--- src/rtl/rpn_stack_master.sv ---
// RPN evaluation controller: turns operand/operator tokens into push/pop traffic
// on an external 8-deep LIFO and pushes 4-bit ALU results back onto it.
module rpn_stack_master #(
   parameter int unsigned WIDTH = 4
) (
   input  logic             Clk,
   input  logic             RstN,
   input  logic             Tok_Valid,
   output logic             Tok_Ready,
   input  logic             Tok_IsOp,
   input  logic [WIDTH-1:0] Tok_Data,
   output logic             St_Push,
   output logic             St_Pop,
   output logic [WIDTH-1:0] St_Data_In,
   input  logic [WIDTH-1:0] St_Data_Out,
   input  logic             St_Full,
   input  logic             St_Empty,
   output logic [WIDTH-1:0] Result,
   output logic             Result_Valid,
   output logic             Busy,
   output logic             Err,
   output logic [1:0]       Err_Code
);

   localparam int unsigned SW = 4;

   localparam logic [SW-1:0] S_IDLE      = SW'(0);
   localparam logic [SW-1:0] S_PUSH_OPND = SW'(1);
   localparam logic [SW-1:0] S_POP_B     = SW'(2);
   localparam logic [SW-1:0] S_WAIT_B    = SW'(3);
   localparam logic [SW-1:0] S_POP_A     = SW'(4);
   localparam logic [SW-1:0] S_WAIT_A    = SW'(5);
   localparam logic [SW-1:0] S_EXEC      = SW'(6);
   localparam logic [SW-1:0] S_PUSH_RES  = SW'(7);
   localparam logic [SW-1:0] S_PUSH_DUP  = SW'(8);
   localparam logic [SW-1:0] S_ERROR     = SW'(9);

   localparam logic [WIDTH-1:0] OP_ADD = WIDTH'(0);
   localparam logic [WIDTH-1:0] OP_SUB = WIDTH'(1);
   localparam logic [WIDTH-1:0] OP_AND = WIDTH'(2);
   localparam logic [WIDTH-1:0] OP_OR  = WIDTH'(3);
   localparam logic [WIDTH-1:0] OP_XOR = WIDTH'(4);
   localparam logic [WIDTH-1:0] OP_DUP = WIDTH'(5);

   localparam logic [1:0] ERR_UNDER   = 2'd1;
   localparam logic [1:0] ERR_OVER    = 2'd2;
   localparam logic [1:0] ERR_ILLEGAL = 2'd3;

   logic [SW-1:0]    state_q, state_d;
   logic [WIDTH-1:0] tok_q, tok_d;
   logic [WIDTH-1:0] b_q, b_d;
   logic [WIDTH-1:0] r_q, r_d;
   logic             st_push_q, st_push_d;
   logic             st_pop_q, st_pop_d;
   logic [WIDTH-1:0] st_data_in_q, st_data_in_d;
   logic [WIDTH-1:0] result_q, result_d;
   logic             result_valid_q, result_valid_d;
   logic             tok_ready_q, tok_ready_d;
   logic             busy_q, busy_d;
   logic             err_q, err_d;
   logic [1:0]       err_code_q, err_code_d;
   logic             accept_c;

   assign accept_c = tok_ready_q & Tok_Valid;

   // Stack outputs are registered, so popped data shows up one state after the
   // matching WAIT_x state; B is taken in POP_A/PUSH_RES and A directly in EXEC.
   always_comb begin
      state_d        = state_q;
      tok_d          = tok_q;
      b_d            = b_q;
      r_d            = r_q;
      st_push_d      = 1'b0;
      st_pop_d       = 1'b0;
      st_data_in_d   = st_data_in_q;
      result_d       = result_q;
      result_valid_d = 1'b0;
      err_d          = err_q;
      err_code_d     = err_code_q;

      case (state_q)
         S_IDLE: begin
            if (accept_c) begin
               tok_d = Tok_Data;
               if (!Tok_IsOp) begin
                  state_d = S_PUSH_OPND;
               end else if (Tok_Data > OP_DUP) begin
                  state_d = S_ERROR;
                  err_d   = 1'b1;
                  if (!err_q) err_code_d = ERR_ILLEGAL;
               end else begin
                  state_d = S_POP_B;
               end
            end
         end
         S_PUSH_OPND: begin
            if (St_Full) begin
               state_d = S_ERROR;
               err_d   = 1'b1;
               if (!err_q) err_code_d = ERR_OVER;
            end else begin
               st_push_d    = 1'b1;
               st_data_in_d = tok_q;
               state_d      = S_IDLE;
            end
         end
         S_POP_B: begin
            if (!St_Empty) begin
               state_d = S_ERROR;
               err_d   = 1'b1;
               if (!err_q) err_code_d = ERR_UNDER;
            end else begin
               st_pop_d = 1'b1;
               state_d  = S_WAIT_B;
            end
         end
         S_WAIT_B: begin
            state_d = (tok_q == OP_DUP) ? S_PUSH_RES : S_POP_A;
         end
         S_POP_A: begin
            b_d = St_Data_Out;
            if (!St_Empty) begin
               state_d = S_ERROR;
               err_d   = 1'b1;
               if (!err_q) err_code_d = ERR_UNDER;
            end else begin
               st_pop_d = 1'b1;
               state_d  = S_WAIT_A;
            end
         end
         S_WAIT_A: begin
            state_d = S_EXEC;
         end
         S_EXEC: begin
            case (tok_q)
               OP_ADD:  r_d = St_Data_Out + b_q;
               OP_SUB:  r_d = St_Data_Out - b_q;
               OP_AND:  r_d = St_Data_Out & b_q;
               OP_OR:   r_d = St_Data_Out | b_q;
               OP_XOR:  r_d = St_Data_Out ^ b_q;
               default: r_d = b_q;
            endcase
            state_d = S_PUSH_RES;
         end
         S_PUSH_RES: begin
            st_push_d      = 1'b1;
            result_valid_d = 1'b1;
            if (tok_q == OP_DUP) begin
               b_d          = St_Data_Out;
               st_data_in_d = St_Data_Out;
               result_d     = St_Data_Out;
               state_d      = S_PUSH_DUP;
            end else begin
               st_data_in_d = r_q;
               result_d     = r_q;
               state_d      = S_IDLE;
            end
         end
         S_PUSH_DUP: begin
            if (St_Full) begin
               state_d = S_ERROR;
               err_d   = 1'b1;
               if (!err_q) err_code_d = ERR_OVER;
            end else begin
               st_push_d    = 1'b1;
               st_data_in_d = b_q;
               state_d      = S_IDLE;
            end
         end
         S_ERROR: begin
            state_d = S_ERROR;
         end
         default: begin
            state_d = S_IDLE;
         end
      endcase

      busy_d      = (state_d != S_IDLE);
      // Ready only once the FSM has spent a full cycle back in IDLE
      tok_ready_d = (state_q == S_IDLE) && (state_d == S_IDLE);
   end

   always_ff @(posedge Clk) begin
      if (!RstN) begin
         state_q        <= S_IDLE;
         tok_q          <= '0;
         b_q            <= '0;
         r_q            <= '0;
         st_push_q      <= 1'b0;
         st_pop_q       <= 1'b0;
         st_data_in_q   <= '0;
         result_q       <= '0;
         result_valid_q <= 1'b0;
         tok_ready_q    <= 1'b0;
         busy_q         <= 1'b0;
         err_q          <= 1'b0;
         err_code_q     <= 2'd0;
      end else begin
         state_q        <= state_d;
         tok_q          <= tok_d;
         b_q            <= b_d;
         r_q            <= r_d;
         st_push_q      <= st_push_d;
         st_pop_q       <= st_pop_d;
         st_data_in_q   <= st_data_in_d;
         result_q       <= result_d;
         result_valid_q <= result_valid_d;
         tok_ready_q    <= tok_ready_d;
         busy_q         <= busy_d;
         err_q          <= err_d;
         err_code_q     <= err_code_d;
      end
   end

   assign Tok_Ready    = tok_ready_q;
   assign St_Push      = st_push_q;
   assign St_Pop       = st_pop_q;
   assign St_Data_In   = st_data_in_q;
   assign Result       = result_q;
   assign Result_Valid = result_valid_q;
   assign Busy         = busy_q;
   assign Err          = err_q;
   assign Err_Code     = err_code_q;

endmodule

--- config.mk ---
export PLATFORM = asap7
export DESIGN_NAME = rpn_stack_master
export DESIGN_NICKNAME = d
export VERILOG_FILES = /design/src/rtl/rpn_stack_master.sv
export SDC_FILE = /design/constraint.sdc
export NUM_CORES = 1
export LEC_CHECK = 0
export ABC_AREA = 1
export BUFFER_PORTS_ARGS = -buffer_cell BUFx2_ASAP7_75t_R
export CAP_MARGIN = 5
export CORE_MARGIN = 1
export CORE_UTILIZATION = 53
export CORNER = BC
export DETAILED_ROUTE_END_ITERATION = 8
export PLACE_DENSITY = 0.78
export RECOVER_POWER = 100
export SETUP_SLACK_MARGIN = 15.0
export SYNTH_ARGS = -nofsm -noshare
export SYNTH_HDL_FRONTEND = slang
export SYNTH_SLANG_ARGS = --single-unit
--- constraint.sdc ---
# times in ps, capacitances in fF
create_clock -name Clk -period 230 [get_ports Clk]
set_input_delay 11.5 -clock Clk [delete_from_list [all_inputs] [get_ports Clk]]
set_output_delay 11.5 -clock Clk [all_outputs]
set_load 0.5 [all_outputs]
# Word level (Yosys, flattened, before mapping)
# Cells that the tools add are included.
dict set report classes {
  addsub 2
  order_cmp 1
  eq_ne 25
  mux 35
  bitwise 4
  n_reduce_logical 16
}
# op count
set op_table {}
lappend op_table {{$mux W4} 11}
lappend op_table {{$pmux W4 S9} 1}
lappend op_table {{$eq A4 B3 Y1 const B} 6}
lappend op_table {{$ne A2 B2 Y1 const B} 10}
lappend op_table {{$pmux W4 S5} 1}
lappend op_table {{$mux W2} 9}
lappend op_table {{$eq A4 B2 Y1 const B} 4}
lappend op_table {{$logic_not A4 Y1} 3}
lappend op_table {{$pmux W4 S3} 1}
lappend op_table {{$reduce_and A9 Y1} 1}
lappend op_table {{$eq A4 B1 Y1 const B} 2}
lappend op_table {{$eq A4 B4 Y1 const B} 2}
lappend op_table {{$mux W1} 8}
lappend op_table {{$pmux W4 S2} 1}
lappend op_table {{$pmux W2 S3} 1}
lappend op_table {{$reduce_and A2 Y1} 3}
lappend op_table {{$reduce_and A6 Y1} 1}
lappend op_table {{$reduce_bool A3 Y1} 2}
lappend op_table {{$add A4 B4 Y4} 1}
lappend op_table {{$and A4 B4 Y4} 1}
lappend op_table {{$gt A4 B3 Y1 const B} 1}
lappend op_table {{$or A4 B4 Y4} 1}
lappend op_table {{$reduce_bool A4 Y1} 1}
lappend op_table {{$reduce_or A2 Y1} 2}
lappend op_table {{9 further kinds} 9}
dict set report totals {
  register_bits 32
  in_bits 14
  elab_cells 96
}

# Logic depth before layout (Yosys ltp)
# Gate-level depths: netlist of the first run.
dict set report logic_depth {
  depth_word 7
  ltp_mapped 12
  mapped_depth_nobuf 12
}

# Worst setup path after synthesis of the first run
# Ideal clock, no wire load.
dict set report synth_path {
  path_kind {register -> register}
  startpoint {reg tok_q[1]}
  endpoint {reg r_q[1]}
  t_arrival_ps 214.9
  t_required_ps 214.9
  setup_slack_ps 0.1
  stages_incl_launch_ff 11
  n_path_buf 0
  period_less_slack_ps 229.9
  cell_sequence {DFFHQNx1 -> INVx2 -> NOR2x1 -> NAND2x1 -> NAND2x1 -> NAND2x1 -> FAx1 -> NOR2x1 -> NOR3x1 -> AOI21x1 -> OA21x2}
}
dict set report synth_via {
  elab_chain_len 2
  elab_cells_between_ends 6
  classes_between {eq/ne (4); mux (1); reduce/logical (1)}
}
# item line_no
set synth_rtl {}
lappend synth_rtl {{from (decl)} 50} ;# logic [WIDTH-1:0] tok_q, tok_d;
lappend synth_rtl {{from (signal assigned)} 200} ;# tok_q <= tok_d;
lappend synth_rtl {{$eq A4 B3 Y1, or another cell as far along} 135} ;# case (tok_q)
lappend synth_rtl {{$pmux W4 S5 *} 135}
lappend synth_rtl {{to (signal assigned)} 202} ;# r_q <= r_d;
lappend synth_rtl {{to (decl)} 52} ;# logic [WIDTH-1:0] r_q, r_d;
# Every way passes the cells marked *; elsewhere a longest branch is shown, timed or not.
# A chain may end at the register's enable or synchronous reset.

# Final worst setup path of the first run
dict set report layout_path {
  startpoint {reg state_q[2]}
  endpoint {reg err_code_q[1] (netlist: Err_Code[1])}
}
dict set report layout_via {
  elab_chain_len 4
  elab_cells_between_ends 18
  classes_between {eq/ne (12); mux (1); reduce/logical (5)}
}
# item line_no
set layout_rtl {}
lappend layout_rtl {{from (decl)} 49} ;# logic [SW-1:0] state_q, state_d;
lappend layout_rtl {{from (signal assigned)} 199} ;# state_q <= state_d;
lappend layout_rtl {{$eq A4 B4 Y1, or another cell as far along} 81} ;# case (state_q)
lappend layout_rtl {{$reduce_or A2 Y1 (no source line)} -}
lappend layout_rtl {{$ne A2 B2 Y1 (no source line), or another cell as far along} -}
lappend layout_rtl {{$reduce_and A9 Y1 (no source line)} -}
lappend layout_rtl {{to (signal assigned)} 211} ;# err_code_q <= err_code_d;
lappend layout_rtl {{to (decl)} 61} ;# logic [1:0] err_code_q, err_code_d;
# Several ways; a longest one is shown, not always the timed one.

==> summary.md, run 1 <==
| Metric | Value |
|---|---|
| Number of register bits inferred by synthesis | `32` |
| TritonCTS clock tree | `built` |
| GR Util All Layers | `7.74%` |
| PwrDens | `17600 mW/mm^2` |
| H-tree depth | `2` |
| Post-layout minimum cycle time | `216 ps` |
| Vias per Instance | `6.27` |
| Antenna-violating nets left | `0` |
| Maximum number of pins on one net before global-route repair | `26` |
| Final Instance Count excl. Fillers | `386` |
| Dominant synthesized flop cell | `DFFHQNx1_ASAP7_75t_R` |
| Biggest area contributors in the synthesized netlist | `DFFHQNx1_ASAP7_75t_R (29%), NAND2x1_ASAP7_75t_R (9.4%), INVx1_ASAP7_75t_R (6.7%)` |
| Worst Setup Path Type | `reg -> reg` |
| Slew headroom | `80.3%` |
| Overall routed net length | `593 um` |
| Wire length of the first global-routing pass | `982 um` |
| Die X | `9.83 um` |
| TritonCTS buffer count | `5` |
| Routed length per instance | `1.54 um` |
| Worst Max-Slew Pin Slew | `63.1 ps` |
| Die span in y | `9.83 um` |
| Setup slack of the most critical reg-to-reg path | `14 ps` |
| Starting density of the core | `55.2%` |
| Final estimated routing congestion in global placement | `0.529` |
| Critical path peak fanout | `4` |
| Element type at the critical path end | `register` |
| Fraction of final layout cells with drive strength greater than 1 | `40.0%` |
| Pwr Total | `664 uW` |
| Maximum capacitance violations | `0` |
| Post-synthesis share of cell area spent on full adders, half adders and majority gates | `1.03%` |
| Fillcell total | `316` |
| Num rows | `28` |
| Min Hold Slack | `2.44 ps` |
| Antenna Cells | `0` |
| Warnings, synthesis | `1` |
| CTS max path bufs | `2` |
| Area fraction of the dominant cell type after synthesis | `28.8%` |
| Net switching power | `234 uW` |
| Final Hold Vio Count | `0` |
| Comb pwr share | `38.9%` |
| Via total after detailed routing | `2420` |
| Internal power component | `430 uW` |
| Detailed Place HPWL | `471 um` |
| Final standard cell utilization of the core | `64.3%` |
| Register area share after synthesis | `28.8%` |
| Setup TNS | `0 ps` |
| Data required, critical path | `263 ps` |
| Clock edge transition at the registers on the reported setup and hold paths | `24 ps` |
| Syn Std Cell Area | `32.5 um^2` |
| Portion of total power attributed to the clock network | `21.3%` |
| Fmax | `4.62 GHz` |
| Max IR drop VDD | `0.00368 V` |
| Vias in the first global route | `2243` |
| Number of DRC violations after detailed routing | `0` |
| Cell total after placement | `370` |
| I/O Pins | `30` |
| Share of the clock period used by the worst path after layout | `94.0%` |
| Run status | `complete, no violations` |
| Final clock skew | `3.49 ps` |
| Cells after Synth | `283` |
| Final Max Slew Viols | `0` |
| Number of distinct library cells after synthesis | `37` |
| Layout overhead on the synthesized area | `16.5%` |
| Port Buf Inserts | `29` |
| Iteration-0 DRC count of the detailed router | `19` |
| Dominant cell type by area after synthesis | `DFFHQNx1_ASAP7_75t_R` |
| Synth top cells by count | `INVx1_ASAP7_75t_R (50), NAND2x1_ASAP7_75t_R (35), DFFHQNx1_ASAP7_75t_R (32)` |
| RSZ-0062 raised after global routing | `true` |
| Flip-flop and latch area | `9.35 um^2` |
| Hold Crit Class | `in -> reg` |
| Crit path arrival time | `249 ps` |
| Dominant combinational cell family by area after synthesis | `simple AND/OR/NAND/NOR gates` |
| Leftover overflow at the end of global routing | `0` |
| Core Box Area | `58.8 um^2` |
| Most numerous cell in the Yosys netlist | `INVx1_ASAP7_75t_R` |
| Multi-input gate area in the final layout | `19.8 um^2` |
| Synthesized area per cell | `0.115 um^2` |
| Compound-cell area share of the yosys netlist | `24.7%` |
| Number of nets in the finished design | `344` |
| Fraction of power spent switching nets | `35.2%` |
| Endpoints failing setup | `0` |
| Number of sinks driven by the clock tree | `32` |
| Area fraction in and, or, nand and nor cells after synthesis | `33.3%` |
| Type of origin of the critical path | `register` |
| Area of the die | `96.5 um^2` |
| First-pass iteration count of the detailed router | `3` |
| Total nets after synthesis | `298` |
| Cell chosen for the clock root | `BUFx2_ASAP7_75t_R` |
| Clock insertion delay at the later pin of the skew report | `38 ps` |
| Post-synthesis async set-or-reset flop share | `0%` |
| Synthesized-area fraction occupied by xor and xnor cells | `2.02%` |
| Reg power frac | `39.8%` |
| Leakage power of the design | `25.9 nW` |
[stage by stage]
step / instance area, um^2 / setup slack (ps)
after floorplan: 32.7 / 14.6
after global placement: 36.6 / 16.4
after detailed placement: 36.6 / 12.6
after CTS: 37.5 / 16.0
after global routing: 37.8 / 7.59
final: 37.8 / 13.8
[layout by cell type (no fill, tap or decap), types with 6 or more instances in the layout]
cell / netlist / routed
NAND2x1_ASAP7_75t_R: 35 / 35
AND3x1_ASAP7_75t_R: 6 / 6
NOR2x2_ASAP7_75t_R: 5 / 6
NOR2x1_ASAP7_75t_R: 22 / 21
BUFx3_ASAP7_75t_R: 2 / 12
DFFHQNx1_ASAP7_75t_R: 32 / 31
INVx1_ASAP7_75t_R: 50 / 51
OA21x2_ASAP7_75t_R: 16 / 16
BUFx2_ASAP7_75t_R: 3 / 38
AO21x1_ASAP7_75t_R: 12 / 12
AND2x2_ASAP7_75t_R: 16 / 17
OAI21x1_ASAP7_75t_R: 8 / 8
NAND2x2_ASAP7_75t_R: 7 / 7
OA211x2_ASAP7_75t_R: 14 / 14
AOI21x1_ASAP7_75t_R: 13 / 13
[worst max-delay path, cell delays in order (launching register included)]
cell and delay [ps]:
DFFHQNx1_ASAP7_75t_R 54, INVx2_ASAP7_75t_R 12, OR4x2_ASAP7_75t_R 32, NAND2x1_ASAP7_75t_R 22
NOR2x2_ASAP7_75t_R 12, NAND2x1_ASAP7_75t_R 9, AND4x2_ASAP7_75t_R 27, NAND2x1_ASAP7_75t_R 13
AND2x2_ASAP7_75t_R 21, NOR2x2_ASAP7_75t_R 7
[power by group through the flow]
stage	Combinational (mW)	Clock [mW]	Sequential (mW)
2_1_floorplan	0.209	0	0.273
3_3_place_gp	0.250	0	0.274
3_5_place_dp	0.252	0	0.274
4_1_cts	0.255	0.142	0.265
5_1_grt	0.269	0.149	0.266
6_report	0.258	0.142	0.264
[state kept, by name, indices dropped and copies added, names as in the netlist, 2 cells and up]
signal,count
Result,4
Err_Code,2
St_Data_In,4
tok_q,4
state_q,4
b_q,4
r_q,4
[layer usage]
layer | track usage [%] | wire (um) | up-vias
M1 | - | - | 999
M2 | 17.7 | 229 | 1288
M3 | 15.3 | 288 | 118
M4 | 2.87 | 65 | 15
M5 | 1.78 | 9 | 0
M6 | 0 | 0 | 0
M7 | 0 | 0 | -
[worst paths after layout]
check / start / to / cells past startpoint
worst min-delay path: Tok_Valid / Tok_Ready / 3
worst max register to register: state_q[2] / Err_Code[1] / 9
worst min register to register: r_q[2] / r_q[2] / 2
worst max-delay path: state_q[2] / Err_Code[1] / 9
[logic make-up (layout without fill, tap and decap cells)]
logic type               after synthesis  in the layout
AND/OR/NAND/NOR                      109            109
AO/OA/AOI/OAI                         71             71
buffers and inverters                 65            112
flip-flops                            32             32
XOR/XNOR                               4              4
adder cells (fa/ha/maj)                2              2
[area by class of cell]
class	instances	area share, %
tap	56	4.32
sequential	32	24.7
inverter	59	7.29
clock buffer	7	1.77
clock inverter	1	0.193
timing repair buffer	45	9.33
multi-input combinational	186	52.4
[repair_timing]
item                                    CTS  global route
gates cloned                              0             0
hold endpoints to repair                  1             0
resized for setup                         0             2
endpoints found under the setup margin    1             2
setup buffers                             1             6
pin swaps                                 0             5
hold buffers                              1             0
Note: power is estimated with default switching activity, not from simulation.
==> run 2, diff against run 1 <==
--- a/config.mk
+++ b/config.mk
@@ -6,8 +6,9 @@
 export NUM_CORES = 1
 export LEC_CHECK = 0
 export ABC_AREA = 1
-export BUFFER_PORTS_ARGS = -buffer_cell BUFx2_ASAP7_75t_R
+export BUFFER_PORTS_ARGS = -buffer_cell BUFx4_ASAP7_75t_R
 export CAP_MARGIN = 5
+export CORE_ASPECT_RATIO = 0.9
 export CORE_MARGIN = 1
 export CORE_UTILIZATION = 53
 export CORNER = BC
==> run 2 against run 1 <==
Effect of this change:
- register-to-register slack is essentially flat
- worst setup slack improved by 0.77 ps
- sequential cell count stayed put
- final area grew 1.2%
- count of clock-buffer cells in the layout did not move
- routed wire length fell by 2.9%
- core utilization shrank 0.40 points
- die area about the same
- critical path type unchanged
- sequential share of layout area is 0.24 points lower
==> summary.md, run 2 (synthesis results as in run 1) <==
| Metric | Value |
|---|---|
| Die X | `10.2 um` |
| Num rows | `27` |
| Most common cell after layout, fill and taps aside | `INVx1_ASAP7_75t_R` |
| Pre-CTS setup slack | `13.5 ps` |
| I/O Pins | `30` |
| Fillcell total | `328` |
| Iteration-0 DRC count of the detailed router | `53` |
| Fraction of final layout cells with drive strength greater than 1 | `39.1%` |
| Length of routed M3 wiring | `268 um` |
| Launch instance of the worst register-to-register path | `tok_q[1]` |
| Run status | `complete, no violations` |
| Setup slack of the most critical reg-to-reg path | `15 ps` |
| Detailed Place HPWL | `463 um` |
| Element type at the critical path end | `register` |
| Worst setup slack after layout | `14.5 ps` |
| Pwr Total | `650 uW` |
| Worst Setup Path Type | `reg -> reg` |
| Clock edge transition at the registers on the reported setup and hold paths | `21 ps` |
| Antenna Cells | `0` |
| Hold path endpoint | `Tok_Ready` |
| Wire length on M4 | `63 um` |
| Crit path arrival time | `246 ps` |
| Layout overhead on the synthesized area | `17.9%` |
| Type of origin of the critical path | `register` |
| Starting density of the core | `54.2%` |
| Clock insertion delay at the later pin of the skew report | `37 ps` |
| Hold Crit Class | `in -> reg` |
| Vias in the first global route | `2175` |
| TritonCTS clock tree | `built` |
| Number of sinks driven by the clock tree | `32` |
| TritonCTS buffer count | `5` |
| Depth of the worst register-to-register path | `8` |
| Leakage power of the design | `26.5 nW` |
| Vias per Instance | `6.18` |
| Port Buf Inserts | `29` |
| Number of DRC violations after detailed routing | `0` |
| Hold path startpoint | `Tok_Valid` |
| Commonest cells after routing, fill and taps aside | `INVx1_ASAP7_75t_R (52), NAND2x1_ASAP7_75t_R (35), DFFHQNx1_ASAP7_75t_R (30)` |
| H-tree depth | `2` |
| Data required, critical path | `260 ps` |
| M4 layer usage reported by global route | `3.36%` |
| Slew headroom | `79.4%` |
| Die span in y | `9.42 um` |
| Cell chosen for the clock root | `BUFx2_ASAP7_75t_R` |
| GR Util All Layers | `7.71%` |
| Reg-to-reg critical path endpoint | `r_q[0]` |
| Busiest grt layer | `M2` |
| Maximum number of pins on one net before global-route repair | `27` |
| Leftover overflow at the end of global routing | `0` |
| Final estimated routing congestion in global placement | `0.535` |
| Final standard cell utilization of the core | `63.9%` |
| Wire length of the first global-routing pass | `942 um` |
| M2 Use GR | `17.5%` |
| First-pass iteration count of the detailed router | `4` |
| Area of the die | `96.6 um^2` |
| GR Layer Usage M3 | `14.7%` |
| M2 Wirelength | `229 um` |
| Fmax | `4.64 GHz` |
| Final Hold Vio Count | `0` |
| Routed length per instance | `1.51 um` |
| Cell depth of the worst hold path | `3` |
| Endpoints failing setup | `0` |
| Critical path peak fanout | `5` |
| CTS max path bufs | `2` |
| Number of nets in the finished design | `342` |
| Share of the clock period used by the worst path after layout | `93.7%` |
| Core Box Area | `59.8 um^2` |
| Post-layout minimum cycle time | `215 ps` |
| RSZ-0062 raised after global routing | `false` |
| Antenna-violating nets left | `0` |
| Final Max Slew Viols | `0` |
| Setup TNS | `0 ps` |
| Max IR drop VDD | `0.00334 V` |
| Final clock skew | `2.75 ps` |
| Flip-flop and latch area | `9.36 um^2` |
| Worst Max-Slew Pin Slew | `65.9 ps` |
| Maximum capacitance violations | `0` |
| PwrDens | `17000 mW/mm^2` |
| Via total after detailed routing | `2355` |
| Overall routed net length | `576 um` |
| Multi-input gate area in the final layout | `19.8 um^2` |
[run 2: how the worst max path moves through the flow]
stage               startpoint     end  slack, ps  depth (start not counted)
global placement      tok_q[1]  r_q[1]         16                         10
floorplan             tok_q[0]  r_q[1]         15                         10
global route          tok_q[1]  r_q[0]          8                          8
detailed placement    tok_q[1]  r_q[1]         13                         10
CTS                   tok_q[1]  r_q[1]         16                         10
finish                tok_q[1]  r_q[0]         15                          8
[run 2: cell type report]
| cell class | count | area share [%] |
|---|---|---|
| multi-input combinational | 186 | 51.8 |
| tap | 54 | 4.12 |
| clock buffer | 7 | 1.56 |
| timing repair buffer | 43 | 10.9 |
| inverter | 59 | 7.16 |
| sequential | 32 | 24.5 |
[run 2: routing by layer]
layer / up-vias / share of wire [%]
M7: - / 0
M6: 0 / 0
M5: 0 / 2.4
M4: 19 / 11
M3: 113 / 47
M2: 1229 / 40
M1: 994 / -
[run 2: what timing repair did]
action	4_1_cts	5_1_grt
endpoints found under the setup margin	0	2
endpoints found under the hold margin	1	0
resized for setup	0	2
hold buffers	1	0
setup buffers	0	6
[run 2: report_power, final]
part	internal, mW	leakage [nW]	switching [mW]
clock	0.0501	0.391	0.0693
sequential	0.247	5.33	0.0176
combinational	0.128	20.8	0.138
total	0.425	26.5	0.225
[run 2: critical path, stage by stage, from the launching register on]
cell and delay [ps]:
DFFHQNx1_ASAP7_75t_R 56, INVx3_ASAP7_75t_R 11, BUFx2_ASAP7_75t_R 20, OR4x1_ASAP7_75t_R 35
NAND2x1_ASAP7_75t_R 18, INVx1_ASAP7_75t_R 20, AO21x1_ASAP7_75t_R 23, AOI21x1_ASAP7_75t_R 9
OA21x2_ASAP7_75t_R 16
[run 2: per-stage QoR]
stage | cell area [um^2] | hold WS, ps | std cells
2_1_floorplan | 32.7 | 16.5 | 283
3_3_place_gp | 37.3 | 37.6 | 367
3_5_place_dp | 37.3 | 37.8 | 367
4_1_cts | 38.0 | 4.68 | 375
5_1_grt | 38.3 | 4.17 | 381
6_report | 38.3 | 5.65 | 381
==> run 3, diff against run 2 <==
--- a/config.mk
+++ b/config.mk
@@ -8,12 +8,14 @@
 export ABC_AREA = 1
 export BUFFER_PORTS_ARGS = -buffer_cell BUFx4_ASAP7_75t_R
 export CAP_MARGIN = 5
+export CELL_PAD_IN_SITES_DETAIL_PLACEMENT = 2
+export CELL_PAD_IN_SITES_GLOBAL_PLACEMENT = 2
 export CORE_ASPECT_RATIO = 0.9
 export CORE_MARGIN = 1
-export CORE_UTILIZATION = 53
+export CORE_UTILIZATION = 33
 export CORNER = BC
 export DETAILED_ROUTE_END_ITERATION = 8
-export PLACE_DENSITY = 0.78
+export PLACE_DENSITY_LB_ADDON = 0.1
 export RECOVER_POWER = 100
 export SETUP_SLACK_MARGIN = 15.0
 export SYNTH_ARGS = -nofsm -noshare
==> run 3 against run 2 <==
Effect of this change:
- cell count grew 4.7%
- routed wire length grew 28%
- clock power grew 16%
- worst hold slack lost 1.4 ps
- core utilization shrank 23 points
==> summary.md, run 3 (synthesis results as in run 1) <==
| Metric | Value |
|---|---|
| Hold Crit Class | `in -> reg` |
| I/O Pins | `30` |
| Cell chosen for the clock root | `BUFx2_ASAP7_75t_R` |
| Setup TNS | `0 ps` |
| Slew headroom | `79.3%` |
| Most common cell after layout, fill and taps aside | `INVx1_ASAP7_75t_R` |
| Final Max Slew Viols | `0` |
| Antenna Cells | `0` |
| PwrDens | `17400 mW/mm^2` |
| Starting density of the core | `33.9%` |
| Area of all placed cells without fillers | `39.4 um^2` |
| Critical path launch point | `state_q[2]` |
| Fillcell total | `641` |
| Clock insertion delay at the later pin of the skew report | `38 ps` |
| Worst path depth | `9` |
| Vias in the first global route | `2418` |
| Pwr Total | `685 uW` |
| First-pass iteration count of the detailed router | `3` |
| Leakage power of the design | `27.7 nW` |
| Number of nets in the finished design | `346` |
| Max IR drop VDD | `0.00393 V` |
| Setup slack of the most critical reg-to-reg path | `18 ps` |
| Critical path peak fanout | `4` |
| Clock edge transition at the registers on the reported setup and hold paths | `24 ps` |
| Largest stage delay on the critical path | `54 ps` |
| Detailed Place HPWL | `604 um` |
| Via total after detailed routing | `2390` |
| Antenna-violating nets left | `0` |
| Post-layout minimum cycle time | `212 ps` |
| Maximum number of pins on one net before global-route repair | `27` |
| RSZ-0062 raised after global routing | `true` |
| Number of sinks driven by the clock tree | `32` |
| GR Util All Layers | `6.60%` |
| Worst Max-Slew Pin Slew | `66.2 ps` |
| Fraction of final layout cells with drive strength greater than 1 | `42.0%` |
| Element type at the critical path end | `register` |
| Die span in y | `11.4 um` |
| H-tree depth | `2` |
| Final estimated routing congestion in global placement | `0.513` |
| TritonCTS buffer count | `5` |
| Worst Setup Path Type | `reg -> reg` |
| Leftover overflow at the end of global routing | `0` |
| Number of DRC violations after detailed routing | `0` |
| Family of cells with the greatest summed delay on the critical path | `simple AND/OR/NAND/NOR gates` |
| Reg-to-reg critical path endpoint | `Err_Code[1]` |
| Maximum capacitance violations | `0` |
| Final Instance Count excl. Fillers | `399` |
| Critical Path End | `Err_Code[1]` |
| Vias per Instance | `5.99` |
| Commonest cells after routing, fill and taps aside | `INVx1_ASAP7_75t_R (52), NAND2x1_ASAP7_75t_R (32), BUFx4_ASAP7_75t_R (29)` |
| Cell total after placement | `383` |
| Depth of the worst register-to-register path | `9` |
| Area of the die | `142 um^2` |
| Final Hold Vio Count | `0` |
| Routed length per instance | `1.84 um` |
| Endpoints failing setup | `0` |
| Core Box Area | `95.7 um^2` |
| Instance area after placement | `37.9 um^2` |
| Overall routed net length | `736 um` |
| Data required, critical path | `260 ps` |
| Run status | `complete, no violations` |
| Sum of buffers and inverters on the critical path | `1` |
| Cell with the largest stage delay on the worst path | `DFFHQNx1_ASAP7_75t_R` |
| Crit path arrival time | `242 ps` |
| Fmax | `4.73 GHz` |
| CTS max path bufs | `2` |
| Launch instance of the worst register-to-register path | `state_q[2]` |
| Share of the clock period used by the worst path after layout | `92.0%` |
| Type of origin of the critical path | `register` |
| Wire length of the first global-routing pass | `1200 um` |
| TritonCTS clock tree | `built` |
| Layout overhead on the synthesized area | `21.4%` |
| Num rows | `34` |
| Final clock skew | `3.13 ps` |
| Port Buf Inserts | `29` |
| Die X | `12.5 um` |
| Cells along the critical path | `INVx2 > OR4x2 > NAND2x2 > NOR2x2 > NAND2x1 > AND4x2 > NAND2x2 > AND2x2 > NOR2x2` |
| Iteration-0 DRC count of the detailed router | `41` |
## run 3: area by class of cell
class	instances	area, um^2	share of cell area [%]
Inverter	59	2.74	6.96
Sequential cell	32	9.39	23.8
Multi-Input combinational cell	186	20.1	50.9
Timing Repair Buffer	47	4.55	11.5
Tap cell	68	1.98	5.03
Clock buffer	7	0.671	1.70
## run 3: how the worst min path moves through the flow
stage / startpoint / to / slack [ps] / cells after the start
floorplan: St_Empty / St_Pop / 16 / 2
global placement: St_Empty / St_Pop / 37 / 3
detailed placement: St_Empty / St_Pop / 37 / 3
CTS: Tok_Valid / Tok_Ready / 4 / 3
global route: RstN / r_q[0] / 3 / 2
finish: RstN / r_q[0] / 4 / 2
## run 3: what timing repair did
item                                    4_1_cts  5_1_grt
endpoints found under the setup margin        0        8
gates resized for setup                       0       12
setup buffers                                 0        8
hold endpoints to repair                      1        0
hold buffers                                  1        0
## run 3: routing by layer
metal  share of wire [%]  wire, um  vias up  global-route usage [%]
M6                     0         0        0                       0
M5                   2.4        18        0                    1.46
M1                     -         -     1002                       -
M4                   5.0        37       20                    1.85
M2                    46       341     1296                    16.7
M3                    46       337       72                    12.2
M7                     0         0        -                       0
## run 3: stage by stage
step,setup WS (ps),util [%],hold slack (ps)
global placement,13.1,39.6,36.9
floorplan,14.6,-,16.5
finish,18.4,41.2,4.26
global route,8.54,41.2,2.75
CTS,15.1,40.4,4.04
detailed placement,11.1,39.6,37.2
## run 3: worst reg2reg max path: stages (launching register included)
cell and delay (ps):
DFFHQNx1_ASAP7_75t_R 54, INVx2_ASAP7_75t_R 12, OR4x2_ASAP7_75t_R 37, NAND2x2_ASAP7_75t_R 17, NOR2x2_ASAP7_75t_R 10, NAND2x1_ASAP7_75t_R 9, AND4x2_ASAP7_75t_R 28, NAND2x2_ASAP7_75t_R 10
AND2x2_ASAP7_75t_R 19, NOR2x2_ASAP7_75t_R 7
## run 3: report_power, final
group          total (mW)  switching [mW]  internal, mW
combinational       0.282           0.146         0.136
sequential          0.265          0.0182         0.247
clock               0.138          0.0734        0.0641
total               0.685           0.238         0.447
